**config.mk**
```make
export PLATFORM = ihp-sg13g2
export DESIGN_NAME = fwd_ctrl
export DESIGN_NICKNAME = d
export VERILOG_FILES = /design/src/rtl/fwd_ctrl.sv
export SDC_FILE = /design/constraint.sdc
export NUM_CORES = 1
export LEC_CHECK = 0
export BUFFER_PORTS_ARGS = -buffer_cell sg13g2_buf_2
export CAP_MARGIN = 10
export CORE_UTILIZATION = 56
export DETAILED_ROUTE_END_ITERATION = 6
export PLACE_DENSITY = 0.83
export SLEW_MARGIN = 5
export SYNTH_ARGS = -nofsm -noshare
export SYNTH_HDL_FRONTEND = slang
export SYNTH_SLANG_ARGS = --single-unit
```
**constraint.sdc**
```tcl
create_clock -name clock -period 1.7 [get_ports clock]
set_input_delay 0.085 -clock clock [delete_from_list [all_inputs] [get_ports clock]]
set_output_delay 0.085 -clock clock [all_outputs]
set_load 0.02 [all_outputs]
```
**src/rtl/fwd_ctrl.sv**
```systemverilog
// Forwarding control for a three-stage ID/EX/WB pipeline.
// Tracks the producer in EX and registers operand/store-data select codes for the consumer entering EX.
module fwd_ctrl #(
  parameter int CNT_W = 16
) (
  input  logic             clock,
  input  logic             reset,
  input  logic             io_id_valid,
  input  logic [4:0]       io_id_rs1,
  input  logic [4:0]       io_id_rs2,
  input  logic             io_id_uses_rs1,
  input  logic             io_id_uses_rs2,
  input  logic [4:0]       io_id_rd,
  input  logic             io_id_regwen,
  input  logic             io_id_is_load,
  input  logic             io_id_a_pc,
  input  logic             io_id_b_imm,
  input  logic             io_stall,
  input  logic             io_flush,
  input  logic             io_perf_clear,
  output logic [1:0]       io_a_sel,
  output logic [1:0]       io_b_sel,
  output logic [1:0]       io_rs2_sel,
  output logic             io_ex_valid,
  output logic [CNT_W-1:0] io_fwd_alu_cnt,
  output logic [CNT_W-1:0] io_fwd_mem_cnt
);

  // Select encodings shared by the A, B and store-data muxes in EX.
  localparam logic [1:0] SEL_REG = 2'd0;  // register file operand
  localparam logic [1:0] SEL_ALT = 2'd1;  // pc for A, immediate for B
  localparam logic [1:0] SEL_ALU = 2'd2;  // producer's ALU result
  localparam logic [1:0] SEL_MEM = 2'd3;  // producer's load data

  localparam logic [CNT_W-1:0] CNT_MAX = '1;

  // Producer currently in EX.
  logic [4:0]       ex_rd;
  logic             ex_regwen;
  logic             ex_is_load;
  logic             ex_valid;

  logic [1:0]       a_sel_q, b_sel_q, rs2_sel_q;
  logic [CNT_W-1:0] alu_cnt_q, mem_cnt_q;

  logic             producer_live;
  logic             hit_rs1, hit_rs2;
  logic [1:0]       fwd_code;
  logic [1:0]       fc_rs1, fc_rs2;
  logic [1:0]       a_sel_nxt, b_sel_nxt, rs2_sel_nxt;
  logic             rs1_counts, rs2_counts;
  logic             alu_inc, mem_inc;
  logic             advance;

  // NOTE: every always_comb output gets a default first so no path leaves it unassigned and infers a latch.
  always_comb begin
    producer_live = 1'b0;
    hit_rs1       = 1'b0;
    hit_rs2       = 1'b0;
    fwd_code      = SEL_REG;
    fc_rs1        = SEL_REG;
    fc_rs2        = SEL_REG;
    a_sel_nxt     = SEL_REG;
    b_sel_nxt     = SEL_REG;
    rs2_sel_nxt   = SEL_REG;
    rs1_counts    = 1'b0;
    rs2_counts    = 1'b0;
    alu_inc       = 1'b0;
    mem_inc       = 1'b0;

    // x0 is hardwired zero, so a write to it is never a real dependency.
    producer_live = ex_valid & ex_regwen & (ex_rd != 5'd0);
    fwd_code      = ex_is_load ? SEL_MEM : SEL_ALU;

    hit_rs1 = io_id_valid & producer_live & io_id_uses_rs1 & (ex_rd == io_id_rs1);
    hit_rs2 = io_id_valid & producer_live & io_id_uses_rs2 & (ex_rd == io_id_rs2);

    fc_rs1 = hit_rs1 ? fwd_code : SEL_REG;
    fc_rs2 = hit_rs2 ? fwd_code : SEL_REG;

    if (io_id_valid) begin
      a_sel_nxt   = io_id_a_pc  ? SEL_ALT : fc_rs1;
      b_sel_nxt   = io_id_b_imm ? SEL_ALT : fc_rs2;
      // Store data still needs the forwarded rs2 when B carries the offset.
      rs2_sel_nxt = fc_rs2;
    end

    // rs2 always feeds rs2_sel, so its forward is used even behind an immediate.
    rs1_counts = hit_rs1 & ~io_id_a_pc;
    rs2_counts = hit_rs2;

    alu_inc = (rs1_counts & (fc_rs1 == SEL_ALU)) | (rs2_counts & (fc_rs2 == SEL_ALU));
    mem_inc = (rs1_counts & (fc_rs1 == SEL_MEM)) | (rs2_counts & (fc_rs2 == SEL_MEM));
  end

  assign advance = ~io_stall & ~io_flush;

  // NOTE: state is written with non-blocking assignments so every register samples pre-edge values.
  always_ff @(posedge clock) begin
    if (reset) begin
      ex_rd      <= 5'd0;
      ex_regwen  <= 1'b0;
      ex_is_load <= 1'b0;
      ex_valid   <= 1'b0;
      a_sel_q    <= SEL_REG;
      b_sel_q    <= SEL_REG;
      rs2_sel_q  <= SEL_REG;
      alu_cnt_q  <= '0;
      mem_cnt_q  <= '0;
    end else begin
      // Flush wins over stall: the squashed instruction enters EX as a bubble.
      if (io_flush) begin
        ex_valid  <= 1'b0;
        ex_regwen <= 1'b0;
        a_sel_q   <= SEL_REG;
        b_sel_q   <= SEL_REG;
        rs2_sel_q <= SEL_REG;
      end else if (!io_stall) begin
        ex_rd      <= io_id_rd;
        ex_regwen  <= io_id_regwen;
        ex_is_load <= io_id_is_load;
        ex_valid   <= io_id_valid;
        a_sel_q    <= a_sel_nxt;
        b_sel_q    <= b_sel_nxt;
        rs2_sel_q  <= rs2_sel_nxt;
      end

      if (io_perf_clear) begin
        alu_cnt_q <= '0;
        mem_cnt_q <= '0;
      end else if (advance) begin
        if (alu_inc && (alu_cnt_q != CNT_MAX)) alu_cnt_q <= alu_cnt_q + CNT_W'(1);
        if (mem_inc && (mem_cnt_q != CNT_MAX)) mem_cnt_q <= mem_cnt_q + CNT_W'(1);
      end
    end
  end

  assign io_a_sel       = a_sel_q;
  assign io_b_sel       = b_sel_q;
  assign io_rs2_sel     = rs2_sel_q;
  assign io_ex_valid    = ex_valid;
  assign io_fwd_alu_cnt = alu_cnt_q;
  assign io_fwd_mem_cnt = mem_cnt_q;

endmodule

```
**ihp-sg13g2_excerpts/config.mk**
```make
# Some lines of ihp-sg13g2/config.mk
# A value set with ?= is a default, which the design's own settings replace.
export DONT_USE_CELLS += \
sg13g2_lgcp_1 \
sg13g2_sighold \
sg13g2_slgcp_1 \
sg13g2_dfrbp_2
export MIN_ROUTING_LAYER    ?= Metal2
export MAX_ROUTING_LAYER    ?= Metal5
```
**ihp-sg13g2_excerpts/tech.lef**
```lef
# Some lines of ihp-sg13g2/lef/sg13g2_tech.lef
LAYER Metal2
  TYPE ROUTING ;
  DIRECTION VERTICAL ;
  PITCH 0.48 ;
  WIDTH 0.20 ;
END Metal2
LAYER Metal3
  TYPE ROUTING ;
  DIRECTION HORIZONTAL ;
  PITCH 0.42 ;
  WIDTH 0.20 ;
END Metal3
LAYER Metal4
  TYPE ROUTING ;
  DIRECTION VERTICAL ;
  PITCH 0.48 ;
  WIDTH 0.20 ;
END Metal4
LAYER Metal5
  TYPE ROUTING ;
  DIRECTION HORIZONTAL ;
  PITCH 0.42 ;
  WIDTH 0.20 ;
END Metal5
# Some lines of ihp-sg13g2/lef/sg13g2_stdcell.lef
SITE CoreSite
  CLASS CORE ;
  SIZE 0.48 BY 3.78 ;
END CoreSite
```
**ihp-sg13g2_excerpts/setRC.tcl**
```tcl
# Some lines of ihp-sg13g2/setRC.tcl
# Resistance in kohm and capacitance in pF, per um of wire. Final timing uses extracted values instead.
set_layer_rc -layer Metal2 -resistance 2.53519E-03 -capacitance 1.69121E-04
set_layer_rc -layer Metal3 -resistance 1.54329E-03 -capacitance 1.82832E-04
set_layer_rc -layer Metal4 -resistance 6.31424E-04 -capacitance 1.66454E-04
set_layer_rc -layer Metal5 -resistance 6.84051E-04 -capacitance 8.57431E-05
set_wire_rc -signal -resistance 2.07259E-03 -capacitance 1.73072E-04
set_wire_rc -clock -resistance 2.48603E-03 -capacitance 1.44812E-04
```
**ihp-sg13g2_excerpts/cells.lib**
```liberty
/* An excerpt, not the whole library; the values are those that the flow read. It holds, for a
   selection of cell families, the type with the most instances after synthesis (run 1). Some cells
   of the worst setup path after layout (run 1) are included. Delay tables are given for some arcs
   of that path. Where several tables fit an arc's edges, the slowest sets its delay; tables that
   set no delay on this path are left out. Other cells, attributes and tables are omitted. */
/* ihp-sg13g2/lib/sg13g2_stdcell_typ_1p20V_25C.lib */
library (sg13g2_stdcell_typ_1p20V_25C) {
  delay_model : table_lookup;
  capacitive_load_unit (1,pf);
  leakage_power_unit : "1pW";
  time_unit : "1ns";
  voltage_unit : "1V";
  nom_temperature : 25;
  nom_voltage : 1.2;
  operating_conditions (sg13g2_stdcell_typ_1p20V_25C) {
    process : 1;
    temperature : 25;
    voltage : 1.2;
  }
  lu_table_template (TIMING_DELAY_7x7ds1) {
    variable_1 : input_net_transition;
    variable_2 : total_output_net_capacitance;
  }
  cell (sg13g2_a22oi_1) {
    area : 10.8486;
    pin (Y) {
      direction : "output";
      function : "!((A1*A2)+(B1*B2))";
      timing () {
        related_pin : "A1";
        timing_sense : negative_unate;
        timing_type : combinational;
        when : "(A2 * B1)";
        cell_fall (TIMING_DELAY_7x7ds1) {
          index_1 ("0.0186, 0.0966, 0.174, 0.3294, 0.6408, 1.263, 2.5074");
          index_2 ("0.001, 0.0234, 0.039, 0.0648, 0.108, 0.18, 0.3");
          values ( \
            "0.0444888, 0.13967, 0.203851, 0.309468, 0.486088, 0.779738, 1.26916", \
            "0.0760862, 0.181709, 0.246306, 0.351995, 0.528418, 0.822452, 1.31172", \
            "0.0964667, 0.219119, 0.286968, 0.394017, 0.570446, 0.864198, 1.35382", \
            "0.125164, 0.278817, 0.357611, 0.473245, 0.653671, 0.947439, 1.43627", \
            "0.165257, 0.368365, 0.467166, 0.605635, 0.80794, 1.11461, 1.60538", \
            "0.218782, 0.495993, 0.626001, 0.805434, 1.05386, 1.40935, 1.93562", \
            "0.289321, 0.667657, 0.847273, 1.08691, 1.41549, 1.86299, 2.49097" \
          );
        }
      }
    }
    pin (A1) {
      direction : "input";
      capacitance : 0.00310361;
    }
    pin (A2) {
      direction : "input";
      capacitance : 0.00309569;
    }
    pin (B1) {
      direction : "input";
      capacitance : 0.00303787;
    }
    pin (B2) {
      direction : "input";
      capacitance : 0.00301539;
    }
  }
  cell (sg13g2_dfrbpq_1) {
    area : 48.9888;
    cell_leakage_power : 510.516;
    pin (Q) {
      direction : "output";
      function : "IQ";
      timing () {
        related_pin : "CLK";
        timing_sense : non_unate;
        timing_type : rising_edge;
        cell_fall (TIMING_DELAY_7x7ds1) {
          index_1 ("0.0186, 0.0966, 0.174, 0.3294, 0.6408, 1.263, 2.5074");
          index_2 ("0.001, 0.0234, 0.039, 0.0648, 0.108, 0.18, 0.3");
          values ( \
            "0.154285, 0.209118, 0.243731, 0.300859, 0.396453, 0.555453, 0.820278", \
            "0.191894, 0.246853, 0.281603, 0.338701, 0.434144, 0.593605, 0.857955", \
            "0.217177, 0.272107, 0.306819, 0.363899, 0.459339, 0.618299, 0.883161", \
            "0.253708, 0.308658, 0.343414, 0.400468, 0.495945, 0.654813, 0.919667", \
            "0.304544, 0.359502, 0.394272, 0.451322, 0.546755, 0.705678, 0.97054", \
            "0.373717, 0.428682, 0.463415, 0.520528, 0.615938, 0.774976, 1.03977", \
            "0.460282, 0.51517, 0.549932, 0.607023, 0.702482, 0.861511, 1.12629" \
          );
        }
      }
    }
    pin (CLK) {
      direction : "input";
      capacitance : 0.00276968;
    }
    pin (D) {
      direction : "input";
      capacitance : 0.00141962;
    }
    pin (RESET_B) {
      direction : "input";
      capacitance : 0.00508666;
    }
    ff (IQ,IQN) {
      clear : "RESET_B'";
      clocked_on : "CLK";
      next_state : "D";
    }
  }
  cell (sg13g2_mux2_1) {
    area : 18.144;
    cell_leakage_power : 246.339;
    pin (X) {
      direction : "output";
      function : "(!S*A0)+(S*A1)";
    }
    pin (A0) {
      direction : "input";
      capacitance : 0.00278055;
    }
    pin (A1) {
      direction : "input";
      capacitance : 0.00288461;
    }
    pin (S) {
      direction : "input";
      capacitance : 0.00505031;
    }
  }
  cell (sg13g2_nand2_1) {
    area : 7.2576;
    cell_leakage_power : 81.2456;
    pin (Y) {
      direction : "output";
      function : "!(A*B)";
    }
    pin (A) {
      direction : "input";
      capacitance : 0.00288593;
    }
    pin (B) {
      direction : "input";
      capacitance : 0.00297812;
    }
  }
  cell (sg13g2_nor2_1) {
    area : 7.2576;
    cell_leakage_power : 82.9235;
    pin (Y) {
      direction : "output";
      function : "!(A+B)";
    }
    pin (A) {
      direction : "input";
      capacitance : 0.00304068;
    }
    pin (B) {
      direction : "input";
      capacitance : 0.00291906;
    }
  }
  cell (sg13g2_nor4_1) {
    area : 10.8864;
    pin (Y) {
      direction : "output";
      function : "!(A+B+C+D)";
      timing () {
        related_pin : "B";
        timing_sense : negative_unate;
        timing_type : combinational;
        cell_rise (TIMING_DELAY_7x7ds1) {
          index_1 ("0.0186, 0.0966, 0.174, 0.3294, 0.6408, 1.263, 2.5074");
          index_2 ("0.001, 0.0234, 0.039, 0.0648, 0.108, 0.18, 0.3");
          values ( \
            "0.110973, 0.377816, 0.561058, 0.863887, 1.37066, 2.21586, 3.62286", \
            "0.136035, 0.404107, 0.587948, 0.891238, 1.39861, 2.24406, 3.65119", \
            "0.152795, 0.425111, 0.609337, 0.912966, 1.42021, 2.26533, 3.6744", \
            "0.176436, 0.465207, 0.650311, 0.954239, 1.46609, 2.30749, 3.71512", \
            "0.20601, 0.536736, 0.730395, 1.03846, 1.54689, 2.39279, 3.80151", \
            "0.242056, 0.649116, 0.865109, 1.19216, 1.71385, 2.56176, 3.97013", \
            "0.303205, 0.820733, 1.07775, 1.44935, 2.01475, 2.89457, 4.31428" \
          );
        }
      }
    }
    pin (A) {
      direction : "input";
      capacitance : 0.00298675;
    }
    pin (B) {
      direction : "input";
      capacitance : 0.003003;
    }
    pin (C) {
      direction : "input";
      capacitance : 0.00297233;
    }
    pin (D) {
      direction : "input";
      capacitance : 0.00283259;
    }
  }
}
```
# == After elaboration in Yosys (flattened, before gate mapping) ==
# Cells that the tools add are included.
# classes
multipliers,0
n_eq_ne,8
shifts,0
add_sub_neg,2
magnitude_cmp,0
div_mod_pow,0
n_bitwise,18
reduce_logical,8
mux,8
# op_table
op,count
$add 16x1->16 const B,2
$ne 16x16->1 const B,2
$mux 2,7
$and 1x1->1,13
$eq 5x5->1,2
$eq 2x2->1 const B,4
$reduce_and 2->1,3
$reduce_bool 5->1,1
$reduce_or 2->1,2
$not 1->1,3
$logic_and 1x1->1,2
$or 1x1->1,2
$mux 1,1
# word_totals
out_inout_bits,39
ramBits,0
ff_bits,46
mem_count,0
rom_bits,0
latchBits,0

# == Logic depth before layout (Yosys ltp) ==
# Gate-level depths: netlist (run 1).
# logic_depth
depth_word,11
depth_mapped,8
mapped_depth_nobuf,5

# == Worst setup path after synthesis (run 1) ==
# OpenSTA, ideal clock, no wires.
# synth_timing
path_kind,register to register
startpoint,"register alu_cnt_q[1], in the netlist io_fwd_alu_cnt[1]"
endpoint,"register alu_cnt_q[7], in the netlist io_fwd_alu_cnt[7]"
stages_incl_launch_ff,6
setup_ns,0.118
slack_ns,0.397
arrival_ns,1.185
n_path_buf,0
required_time_ns,1.582
path_cell_list,dfrbpq_1 -> nand4_1 -> or4_1 -> o21ai_1 -> nor4_1 -> mux2_1
# synth_between
elab_chain_len,3
elab_cells_between_ends,4
cone_classes,add/sub (1); eq/ne (1); reduce/logical (2)
# synth_rtl
element,line_no,text
"start, declared",44,"logic [CNT_W-1:0] alu_cnt_q, mem_cnt_q;"
"start signal, assigned",132,if (alu_inc && (alu_cnt_q != CNT_MAX)) alu_cnt_q <= alu_cnt_q + CNT_W'(1);
branches (longest 3 deep; another with $add 16x1->16),-,
# Parallel ways; which one is timed is not known.
# A chain may end at the register's enable or synchronous reset.

# == Worst setup path after layout (run 1) ==
# layout_timing
startpoint,register ex_rd[3]
endpoint,"register mem_cnt_q[1], in the netlist io_fwd_mem_cnt[1]"
# layout_between
elab_chain_len,11
elab_cells_between_ends,19
cone_classes,eq/ne (4); mux (2); bitwise (10); reduce/logical (3)
# layout_rtl
element,line_no,text
"start, declared",38,logic [4:0] ex_rd;
"start signal, assigned",119,ex_rd <= io_id_rd;
$reduce_bool 5->1,72,producer_live = ex_valid & ex_regwen & (ex_rd != 5'd0);
$and 1x1->1,72,
$and 1x1->1,"75, 76",
"$and 1x1->1, on equally long branches (2 in series)","75, 76",
"$mux 2, on equally long branches","78, 79",
$eq 2x2->1,93,mem_inc = (rs1_counts & (fc_rs1 == SEL_MEM)) | (rs2_counts & (fc_rs2 == SEL_MEM));
$and 1x1->1,93,
$or 1x1->1 (*),93,
$logic_and 1x1->1 (*),133,if (mem_inc && (mem_cnt_q != CNT_MAX)) mem_cnt_q <= mem_cnt_q + CNT_W'(1);
$reduce_and 2->1 (no line) (*),-,
"end signal, assigned",133,
"end, declared",44,
# Mark *: on every way between the ends. The rest lies on a longest branch, timed or not.

# == Use of the excerpt's cells after synthesis (run 1) ==
# synth_cells_by_type
lib_cell,count,total_area_um2
dfrbpq_1,46,2253.5
nor2_1,38,275.8
nand2_1,30,217.7
mux2_1,23,417.3
nor4_1,19,206.8
a22oi_1,3,32.5
types not in the excerpt (25),164,1638.4
all cells,323,5042.1

# == Cell delays on the worst setup path of the routed design (run 1) ==
# Extracted parasitics: loads include the wires, and delays are computed at the effective capacitance, not at the whole load.
# layout_path_start
path_kind,register to register
launch_clk_at_ns,0.2219
# layout_arcs
lib_cell,pins,edge_in_out,input_wire_delay_ns,input_transition_ns,output_load_pF,cell_delay_ns,t_out_ns
dfrbpq_1,CLK -> Q,rise -> fall,0.0000,0.0442,0.0248,0.2245,0.4464
xor2_1,A -> X,fall -> fall,0.0001,0.0817,0.0067,0.1268,0.5734
nor4_1,A -> Y,fall -> rise,0.0001,0.0652,0.0082,0.2165,0.7900
a22oi_1,A1 -> Y,rise -> fall,0.0001,0.1919,0.0229,0.2227,1.0128
buf_1,A -> X,fall -> fall,0.0004,0.1749,0.0392,0.1989,1.2121
nor4_1,B -> Y,fall -> rise,0.0006,0.1274,0.0065,0.2094,1.4220
mux2_1,S -> X,rise -> fall,0.0000,0.1923,0.0036,0.2044,1.6264
# layout_path_end
arrival_ns,1.6264
required_time_ns,1.8095
slack_ns,0.1830

==> metrics.md, run 1 <==
| Metric | Value |
|---|---|
| Status | completed |
| Sw frac | 15.1% |
| Setup violators final | 0 |
| Synth area leader | dfrbpq_1 |
| Hold buffers post-CTS | 0 |
| Lkg Pwr | 178 nW |
| Top post-synthesis cells by area | dfrbpq_1 45%, mux2_1 8.3%, nor2_1 5.5% |
| CP bufs+invs | 1 |
| FILL cells | 421 |
| Via density | 5.82 |
| Clock Latency Late Sink | 220 ps |
| CP Data Required Time | 1810 ps |
| DP Worst Slack | 208 ps |
| Skew final | 3.79 ps |
| CTS root buf | buf_4 |
| Pwr/cell area | 328 nW/um^2 |
| DRT Pass-1 Iters | 4 |
| Commonest non-fill, non-tap cells in the layout | 67 x buf_2, 46 x dfrbpq_1, 46 x tiehi, 38 x nor2_1, 30 x nand2_1 |
| Detailed Route Iter0 Violations | 152 |
| Fin. Hold Viols | 0 |
| Fin Setup TNS | 0 ps |
| Share of cells above drive strength 1 | 18.7% |
| CP max stage cell | dfrbpq_1 |
| Vias | 2621 |
| TritonCTS buffer count | 9 |
| PostCTS Resize Cnt | 0 |
| Area of the multi-input gates | 2570 um^2 |
| Post-synth cell types | 31 |
| Sequential cell area | 2250 um^2 |
| Detailed Route WL | 9830 um |
| Crit path max fanout | 8 |
| Net Sw Power | 0.000303 W |
| Register area share after synthesis | 44.7% |
| Pins over their fanout limit | 0 |
| Crit Path Category | flop to flop |
| GRT Resource Usage Total | 8.01% |
| Antenna diodes | 0 |
| Cells after synthesis | 323 |
| Cell Chain, Critical Path | xor2_1, nor4_1, a22oi_1, buf_1, nor4_1, mux2_1 |
| Sequential share of power | 73.4% |
| Largest net degree at the start of global routing | 9 |
| Area Overhead vs Synth | 21.6% |
| Taps Inserted | 0 |
| Yosys Warn Count | 1 |
| CTS tree | done |
| Hold Path Class | primary input to flop |
| GRT overflow | 0 |
| Mapped Area | 5040 um^2 |
| Max-capacitance violation count | 0 |
| PnR Total Power | 0.00201 W |
| Most common cell after layout, fill and taps aside | buf_2 |
| RSZ-0062 raised after global routing | no |
| Post-CTS Setup Repair Bufs | 0 |
| Slew margin rel. | 85.2% |
| Die area | 16900 um^2 |
| Die X | 130 um |
| CP arrival | 1630 ps |
| Clk pwr share | 21.5% |
| Buffers on Ports | 65 |
| Vias in the first global route | 2536 |
| Fin crit share | 89.2% |
| GP Congestion | 0.515 |
| Top cell by count, worst path | nor4_1 |
| Initial antenna violation count | 0 |
| Family with the most delay on the worst path | simple AND/OR/NAND/NOR gates |
| Post-synth top area share | 44.7% |
| Die H | 130 um |
| CP Launch Type | flop |
| Gate power share | 5.1% |
| Clock slew at reported path FFs | 40 ps |
| Global-route wire length before repair | 15800 um |
| DRC Markers | 0 |
| Num rows | 24 |
| Tmin final | 1520 ps |
| Total core area | 8580 um^2 |
| H-tree levels | 3 |
| CTS Buffer Depth | 2 |
| FF+latch count, synth | 46 |
| CP max stage delay | 220 ps |
| Clock sink total | 46 |
| Remaining antenna violation count | 0 |
| Fmax | 659 MHz |
| Pint | 0.00171 W |
| Io pins | 66 |
| WL/cell | 21.8 um |
| Layout net count | 477 |
| Peak VDD IR | 2360 uV |
| Slew @ Worst Pin | 372 ps |
| Syn Area/Cell | 15.6 um^2 |
| Worst Slack Setup Final | 183 ps |
| Max-slew violations | 0 |
| Crit path capture type | flop |
| Initial core utilization | 58.8% |
| Hpwl dp | 7850 um |
final timing paths:
kind,slack [ps],cells past startpoint,start,end
max,180,6,ex_rd[3]$_SDFFE_PP0P_,io_fwd_mem_cnt[1]$_SDFFE_PP0P_
min,30,3,io_id_rd[2],ex_rd[2]$_SDFFE_PP0P_
max reg2reg,180,6,ex_rd[3]$_SDFFE_PP0P_,io_fwd_mem_cnt[1]$_SDFFE_PP0P_
min reg2reg,310,2,io_rs2_sel[1]$_SDFFE_PP0N_,io_rs2_sel[1]$_SDFFE_PP0N_
cells by family after synthesis:
logic type             after synthesis  synth area share (%)
AO/OA/AOI/OAI                       37                  6.91
XOR/XNOR                            10                  2.88
buffers and inverters               31                  4.28
flip-flops                          46                  44.7
multiplexers                        23                  8.28
other                                1                 0.144
AND/OR/NAND/NOR                    175                  32.8
worst min-delay path, cell delays in order:
cell and delay (ps):
buf_2 60, nand2_1 30, a21oi_1 50
routing by layer:
layer / track usage [%] / vias up / routed length [um]
Metal5: 0 / - / 21
Metal4: 0 / 2 / 460
Metal3: 11.5 / 87 / 4010
Metal2: 21.9 / 1150 / 5340
Metal1: - / 1382 / -
power groups by stage:
stage / Combinational [W] / Sequential, W / Clock, W
finish: 0.000103 / 0.00148 / 0.000431
global route: 0.000116 / 0.00147 / 0.000484
CTS: 0.000101 / 0.00147 / 0.000445
detailed placement: 0.000101 / 0.00149 / 0
global placement: 0.0000978 / 0.00149 / 0
floorplan: 0.0000609 / 0.00149 / 0
area by class of cell:
class	instances	area share [%]
multi-input cells	245	41.8
flip-flops and latches	46	36.7
repair buffers	89	12.5
tie cells	46	5.44
clock buffers	9	2.13
inverters	13	1.15
clock inverters	2	0.178
synth_stat cells:
cell,count
nor4_1,19
inv_1,13
nor2_2,3
nand4_1,16
and2_1,21
nor4_2,3
or4_2,1
mux2_1,23
buf_4,1
dfrbpq_1,46
xor2_1,9
a22oi_1,3
nor2_1,38
nor3_1,10
tiehi,1
o21ai_1,13
or3_2,1
or2_1,4
and4_1,2
buf_1,13
a21oi_1,19
nand2b_1,2
or4_1,5
nand3_1,10
nor2b_1,1
nand2_1,30
and3_1,1
a21o_1,2
xnor2_1,1
buf_2,4
or3_1,8
registers in the layout, indices dropped and copies added, names as in the netlist:
| name | cells |
|---|---|
| io_fwd_alu_cnt | 16 |
| io_fwd_mem_cnt | 16 |
| ex_rd | 5 |
| io_a_sel | 2 |
| io_b_sel | 2 |
| io_rs2_sel | 2 |
| ex_is_load | 1 |
| ex_regwen | 1 |
| io_ex_valid | 1 |
stage by stage:
step | instance area (um^2) | cells | utilization, % | hold WS, ps
after floorplan | 5370 | 368 | - | 191
after CTS | 6130 | 450 | 71.5 | 17.5
after global routing | 6130 | 450 | 71.5 | 22.8
after detailed placement | 5990 | 439 | 69.8 | 265
after global placement | 5990 | 439 | 69.8 | 258
final | 6130 | 450 | 71.5 | 30.8
No activity file was read; power rests on OpenSTA's default activity.
==> run 2: changes to the inputs <==
==> constraint.sdc (replaced) <==
create_clock -name clock -period 1.7 [get_ports clock]
set_input_delay 0 -clock clock [delete_from_list [all_inputs] [get_ports clock]]
set_output_delay 0 -clock clock [all_outputs]
set_load 0.02 [all_outputs]
==> run 2 against run 1 <==
  * Sequential share of layout area is 1.0 points lower
  * First-iteration DRC count down 11%
  * Design area is 2.8% higher
  * Routed wire length up 1.7%
  * Maximum frequency is 0.74% lower
  * Register-to-register slack about the same
  * Clock skew about the same
  * Critical path depth is the same
  * Non-clock buffer count rose by 12
  * Clock-buffer cell count is the same
  * Clock power about the same
  * Largest cell class unchanged
==> metrics.md, run 2 (synthesis results as in run 1) <==
| Metric | Value |
|---|---|
| Initial antenna violation count | 0 (unchanged) |
| Initial core utilization | 58.8% (unchanged) |
| Crit Path Category | flop to flop |
| Skew final | 3.39 ps (-0.394 ps) |
| Clock sink total | 46 (unchanged) |
| FILL cells | 421 (unchanged) |
| Die H | 130 um (unchanged) |
| CP Data Required Time | 1810 ps (about the same) |
| Io pins | 66 (unchanged) |
| Slew margin rel. | 84.8% (-0.33 points) |
| Crit path max fanout | 7 (-1) |
| Hold Path Class | primary input to flop |
| Fin Setup TNS | 0 ps (unchanged) |
| Lkg Pwr | 168 nW (-5.9%) |
| CTS Buffer Depth | 2 (unchanged) |
| H-tree levels | 3 (unchanged) |
| Post-CTS Setup Repair Bufs | 0 (unchanged) |
| GP Congestion | 0.513 (-0.39%) |
| Vias | 2586 (-1.3%) |
| Area Overhead vs Synth | 25.1% |
| CP arrival | 1640 ps (about the same) |
| Max-slew violations | 0 (unchanged) |
| Pins over their fanout limit | 0 (unchanged) |
| Total core area | 8580 um^2 (unchanged) |
| DRT Pass-1 Iters | 4 (unchanged) |
| Fin crit share | 89.9% (+0.67 points) |
| Hpwl dp | 7900 um (+0.68%) |
| Taps Inserted | 0 (unchanged) |
| CTS tree | done |
| Most common cell after layout, fill and taps aside | buf_2 |
| Max-capacitance violation count | 0 (unchanged) |
| Antenna diodes | 0 (unchanged) |
| CTS root buf | buf_4 |
| Tmin final | 1530 ps (+11.3 ps) |
| Num rows | 24 (unchanged) |
| Detailed Route Iter0 Violations | 136 (-11%) |
| Die X | 130 um (unchanged) |
| Fmax | 654 MHz (-0.74%) |
| Setup violators final | 0 (unchanged) |
| Fin. Hold Viols | 0 (unchanged) |
| Clock slew at reported path FFs | 40 ps (about the same) |
| Global-route wire length before repair | 16200 um (+2.8%) |
| PnR Total Power | 0.00202 W (+0.67%) |
| Buffers on Ports | 65 (unchanged) |
| Commonest non-fill, non-tap cells in the layout | 65 x buf_2, 46 x dfrbpq_1, 46 x tiehi, 38 x nor2_1, 30 x nand2_1 |
| Post-placement cell count | 441 (+0.46%) |
| Die area | 16900 um^2 (unchanged) |
| GRT Resource Usage Total | 8.36% (+0.35 points) |
| PostCTS Resize Cnt | 0 (unchanged) |
| CP Launch Type | flop |
| Slew @ Worst Pin | 380 ps (+8.36 ps) |
| DRC Markers | 0 (unchanged) |
| Share of cells above drive strength 1 | 17.7% (-0.92 points) |
| Pwr/cell area | 321 nW/um^2 (-2.1%) |
| GRT overflow | 0 (unchanged) |
| Crit path capture type | flop |
| Peak VDD IR | 2890 uV (+23%) |
| TritonCTS buffer count | 9 (unchanged) |
| Via density | 5.60 (-3.9%) |
| Layout net count | 489 (+2.5%) |
| Detailed Route WL | 10000 um (+1.7%) |
| Status | completed |
| Largest net degree at the start of global routing | 9 (unchanged) |
| WL/cell | 21.6 um (-0.93%) |
| Vias in the first global route | 2581 (+1.8%) |
| Clock Latency Late Sink | 230 ps (about the same) |
| Hold Slack | 38.8 ps (+7.93 ps) |
| RSZ-0062 raised after global routing | no |
| Non-Filler Instances | 462 (+2.7%) |
| Remaining antenna violation count | 0 (unchanged) |
-- run 2: metrics by stage --
step	cell area [um^2]	setup slack, ps	utilization (%)
after global routing	6310	34.3	73.5
after global placement	6000	270	70.0
after detailed placement	6000	202	70.0
after CTS	6310	197	73.5
after floorplan	5370	397	-
final	6310	172	73.5
-- run 2: layout make-up --
cell class / count / area [um^2] / area share (%)
multi-input combinational: 245 / 2570 / 40.7
sequential: 46 / 2250 / 35.7
timing repair buffer: 101 / 942 / 14.9
tie: 46 / 334 / 5.29
clock buffer: 9 / 131 / 2.07
inverter: 13 / 70.8 / 1.12
clock inverter: 2 / 10.9 / 0.173
-- run 2: what timing repair did --
item | 4_1_cts | 5_1_grt
endpoints found under the setup margin | 0 | 0
endpoints found under the hold margin | 10 | 0
hold buffers | 10 | 0
-- run 2: worst paths after layout --
check | from | endpoint | slack [ps] | cells past startpoint
max | ex_rd[3]$_SDFFE_PP0P_ | io_fwd_mem_cnt[3]$_SDFFE_PP0P_ | 170 | 6
min | io_flush | io_b_sel[0]$_SDFFE_PP0N_ | 40 | 4
max reg2reg | ex_rd[3]$_SDFFE_PP0P_ | io_fwd_mem_cnt[3]$_SDFFE_PP0P_ | 170 | 6
min reg2reg | io_rs2_sel[1]$_SDFFE_PP0N_ | io_rs2_sel[1]$_SDFFE_PP0N_ | 310 | 2
-- run 2: report_power, final --
| part | switching [W] | total, W | internal [W] |
|---|---|---|---|
| clock network | 0.000231 | 0.000429 | 0.000198 |
| logic | 0.0000666 | 0.000118 | 0.0000518 |
| registers | 0.00000601 | 0.00148 | 0.00147 |
| total | 0.000304 | 0.00202 | 0.00172 |
-- run 2: layer usage --
metal	track usage, %	up-vias	routed length (um)
Metal5	0	-	0
Metal4	0	0	162
Metal3	11.8	37	4020
Metal2	23.1	1142	5820
Metal1	-	1407	-
-- run 2: worst max-delay path, stage by stage, from the launching register on --
cell,delay [ps]
dfrbpq_1,220
xor2_1,120
nor4_1,220
a22oi_1,240
buf_1,180
nor4_1,230
mux2_1,200
==> run 3: changes to the inputs <==
--- a/config.mk
+++ b/config.mk
@@ -7,9 +7,11 @@
 export LEC_CHECK = 0
 export BUFFER_PORTS_ARGS = -buffer_cell sg13g2_buf_2
 export CAP_MARGIN = 10
-export CORE_UTILIZATION = 56
+export CELL_PAD_IN_SITES_DETAIL_PLACEMENT = 0
+export CELL_PAD_IN_SITES_GLOBAL_PLACEMENT = 1
+export CORE_UTILIZATION = 43
 export DETAILED_ROUTE_END_ITERATION = 6
-export PLACE_DENSITY = 0.83
+export PLACE_DENSITY_LB_ADDON = 0.1
 export SLEW_MARGIN = 5
 export SYNTH_ARGS = -nofsm -noshare
 export SYNTH_HDL_FRONTEND = slang
==> run 3 against run 2 <==
  * Routed wire length grew 3.2%
  * Register-to-register slack lost 60 ps
  * Utilization shrank 18 points
  * Setup slack lost 56 ps
  * Maximum frequency shrank 3.6%
  * Total power grew 0.28%
  * Critical endpoint is now io_fwd_alu_cnt[3]$_SDFFE_PP0P_
  * Largest cell class unchanged
  * Highest routed layer unchanged
==> metrics.md, run 3 (synthesis results as in run 1) <==
| Metric | Value |
|---|---|
| Global-route wire length before repair | 16600 um (+2.0%) |
| Total core area | 11400 um^2 (+33%) |
| CTS tree | done |
| Buffers on Ports | 65 (unchanged) |
| Layout net count | 489 (unchanged) |
| Area of the multi-input gates | 2570 um^2 (unchanged) |
| Design Area, Final | 6320 um^2 (+0.17%) |
| Pint | 0.00172 W (about the same) |
| Top cell by count, worst path | nor4_1 |
| Initial antenna violation count | 0 (unchanged) |
| Io pins | 66 (unchanged) |
| Hold Path Class | primary input to flop |
| Fin crit share | 93.2% (+3.3 points) |
| Taps Inserted | 0 (unchanged) |
| Tmin final | 1580 ps (+56.5 ps) |
| DRC Markers | 0 (unchanged) |
| Post-CTS Setup Repair Bufs | 0 (unchanged) |
| Clock Latency Late Sink | 230 ps (about the same) |
| TritonCTS buffer count | 9 (unchanged) |
| DRT Pass-1 Iters | 4 (unchanged) |
| GP Congestion | 0.485 (-5.4%) |
| WL/cell | 22.3 um (+3.2%) |
| CP Data Required Time | 1810 ps (about the same) |
| Hpwl dp | 8160 um (+3.2%) |
| CP arrival | 1700 ps (+60 ps) |
| Crit Path Category | flop to flop |
| CP Launch Type | flop |
| Slew margin rel. | 85.5% (+0.66 points) |
| Die X | 143 um (+10%) |
| H-tree levels | 3 (unchanged) |
| CP max stage cell | a22oi_1 |
| Area Overhead vs Synth | 25.3% |
| Setup violators final | 0 (unchanged) |
| RSZ-0062 raised after global routing | no |
| Slew @ Worst Pin | 364 ps (-16.6 ps) |
| Die area | 20500 um^2 (+22%) |
| Commonest non-fill, non-tap cells in the layout | 67 x buf_2, 46 x dfrbpq_1, 46 x tiehi, 38 x nor2_1, 30 x nand2_1 |
| Vias in the first global route | 2717 (+5.3%) |
| Net Sw Power | 0.000309 W (+1.8%) |
| Remaining antenna violation count | 0 (unchanged) |
| Gate power share | 5.8% (about the same) |
| Max layer used | Metal4 |
| CP max stage delay | 270 ps (+30 ps) |
| Share of cells above drive strength 1 | 18.4% (+0.65 points) |
| Max-capacitance violation count | 0 (unchanged) |
| Clock slew at reported path FFs | 40 ps (about the same) |
| Sequential cell area | 2250 um^2 (unchanged) |
| Non-Filler Instances | 462 (unchanged) |
| Antenna diodes | 0 (unchanged) |
| Vias | 2579 (-0.27%) |
| Clk pwr share | 21.5% (+0.3 points) |
| Sw frac | 15.2% (+0.23 points) |
| Fin. Hold Viols | 0 (unchanged) |
| Share of the core filled with cells | 55.3% (-18 points) |
| FILL cells | 679 (+61%) |
| Skew final | 4.27 ps (+0.876 ps) |
| Fin Setup TNS | 0 ps (unchanged) |
| Post-placement cell count | 441 (unchanged) |
| Most common cell after layout, fill and taps aside | buf_2 |
| Fmax | 631 MHz (-3.6%) |
| Via density | 5.58 (-0.27%) |
| Lkg Pwr | 340 nW (+100%) |
| Cell Chain, Critical Path | xor2_1, nor4_1, a22oi_1, buf_1, nor4_1, mux2_1 |
| Largest net degree at the start of global routing | 9 (unchanged) |
| Crit path max fanout | 7 (unchanged) |
| Crit path capture type | flop |
| Routed wire length on Metal3 | 4470 um (+11%) |
| CP bufs+invs | 1 (unchanged) |
| Dpl cell area | 6010 um^2 (+0.18%) |
| Status | completed |
| Pins over their fanout limit | 0 (unchanged) |
| Initial core utilization | 44.1% (-15 points) |
| Num rows | 28 (+17%) |
| Clock sink total | 46 (unchanged) |
| Max-slew violations | 0 (unchanged) |
| GRT Resource Usage Total | 7.16% (-1.2 points) |
| CTS Buffer Depth | 2 (unchanged) |
| Peak VDD IR | 3200 uV (+11%) |
| Detailed Route Iter0 Violations | 156 (+15%) |
| Pwr/cell area | 321 nW/um^2 (+0.11%) |
| Metal2 WL | 5650 um (-2.9%) |
| Family with the most delay on the worst path | simple AND/OR/NAND/NOR gates |
| Die H | 143 um (+10%) |
| CTS root buf | buf_4 |
| Routed length on Metal4 | 200 um (+23%) |
| Sequential share of power | 72.7% (-0.2 points) |
| GRT overflow | 0 (unchanged) |
| Detailed Route WL | 10300 um (+3.2%) |
==> run 3: metrics by stage <==
step	hold slack, ps	total power (W)	setup WS (ps)
2_1_floorplan	106	0.00156	397
3_3_place_gp	171	0.00160	223
3_5_place_dp	175	0.00160	144
4_1_cts	21.2	0.00205	126
5_1_grt	26.0	0.00211	29.9
6_report	24.7	0.00203	115
==> run 3: area by class of cell <==
class                      count  area share (%)
clock inverter                 2           0.172
tie                           46            5.28
sequential                    46            35.7
inverter                      13            1.12
multi-input combinational    245            40.6
clock buffer                   9            2.07
timing repair buffer         101            15.1
==> run 3: final timing paths <==
| check | to | cells past startpoint | slack [ps] | start |
|---|---|---|---|---|
| worst min-delay path | io_fwd_alu_cnt[13]$_SDFFE_PP0P_ | 4 | 20 | io_perf_clear |
| worst max register to register | io_fwd_alu_cnt[3]$_SDFFE_PP0P_ | 6 | 120 | ex_rd[1]$_SDFFE_PP0P_ |
| worst max-delay path | io_fwd_alu_cnt[3]$_SDFFE_PP0P_ | 6 | 120 | ex_rd[1]$_SDFFE_PP0P_ |
| worst min register to register | io_b_sel[1]$_SDFFE_PP0N_ | 2 | 310 | io_b_sel[1]$_SDFFE_PP0N_ |
==> run 3: repair_timing <==
action                                 in CTS  in global routing
endpoints found under the hold margin      10                  0
hold buffers                               10                  0
gates resized for setup                     0                  0
==> run 3: worst reg2reg max path, delay by kind of cell, from the launching register on <==
kind                      cells  stage delay, ps
AOI/OAI and AO/OA             1             270
xor gates and xnor gates      1             120
buffers and inverters         1             200
DFF                           1             210
muxes                         1             220
and+or+nand+nor               2             450
==> run 3: per-layer routing <==
layer	GRT usage [%]	up-vias
Metal3	11.3	44
Metal5	0	-
Metal1	-	1403
Metal2	18.1	1132
Metal4	0	0
==> run 3: power groups by stage <==
stage                     logic (W)  clock network [W]  registers (W)
after CTS                  0.000117           0.000459        0.00147
after floorplan           0.0000609                  0        0.00149
after global routing       0.000133           0.000508        0.00147
after detailed placement   0.000102                  0        0.00149
final                      0.000118           0.000436        0.00147
after global placement     0.000102                  0        0.00149
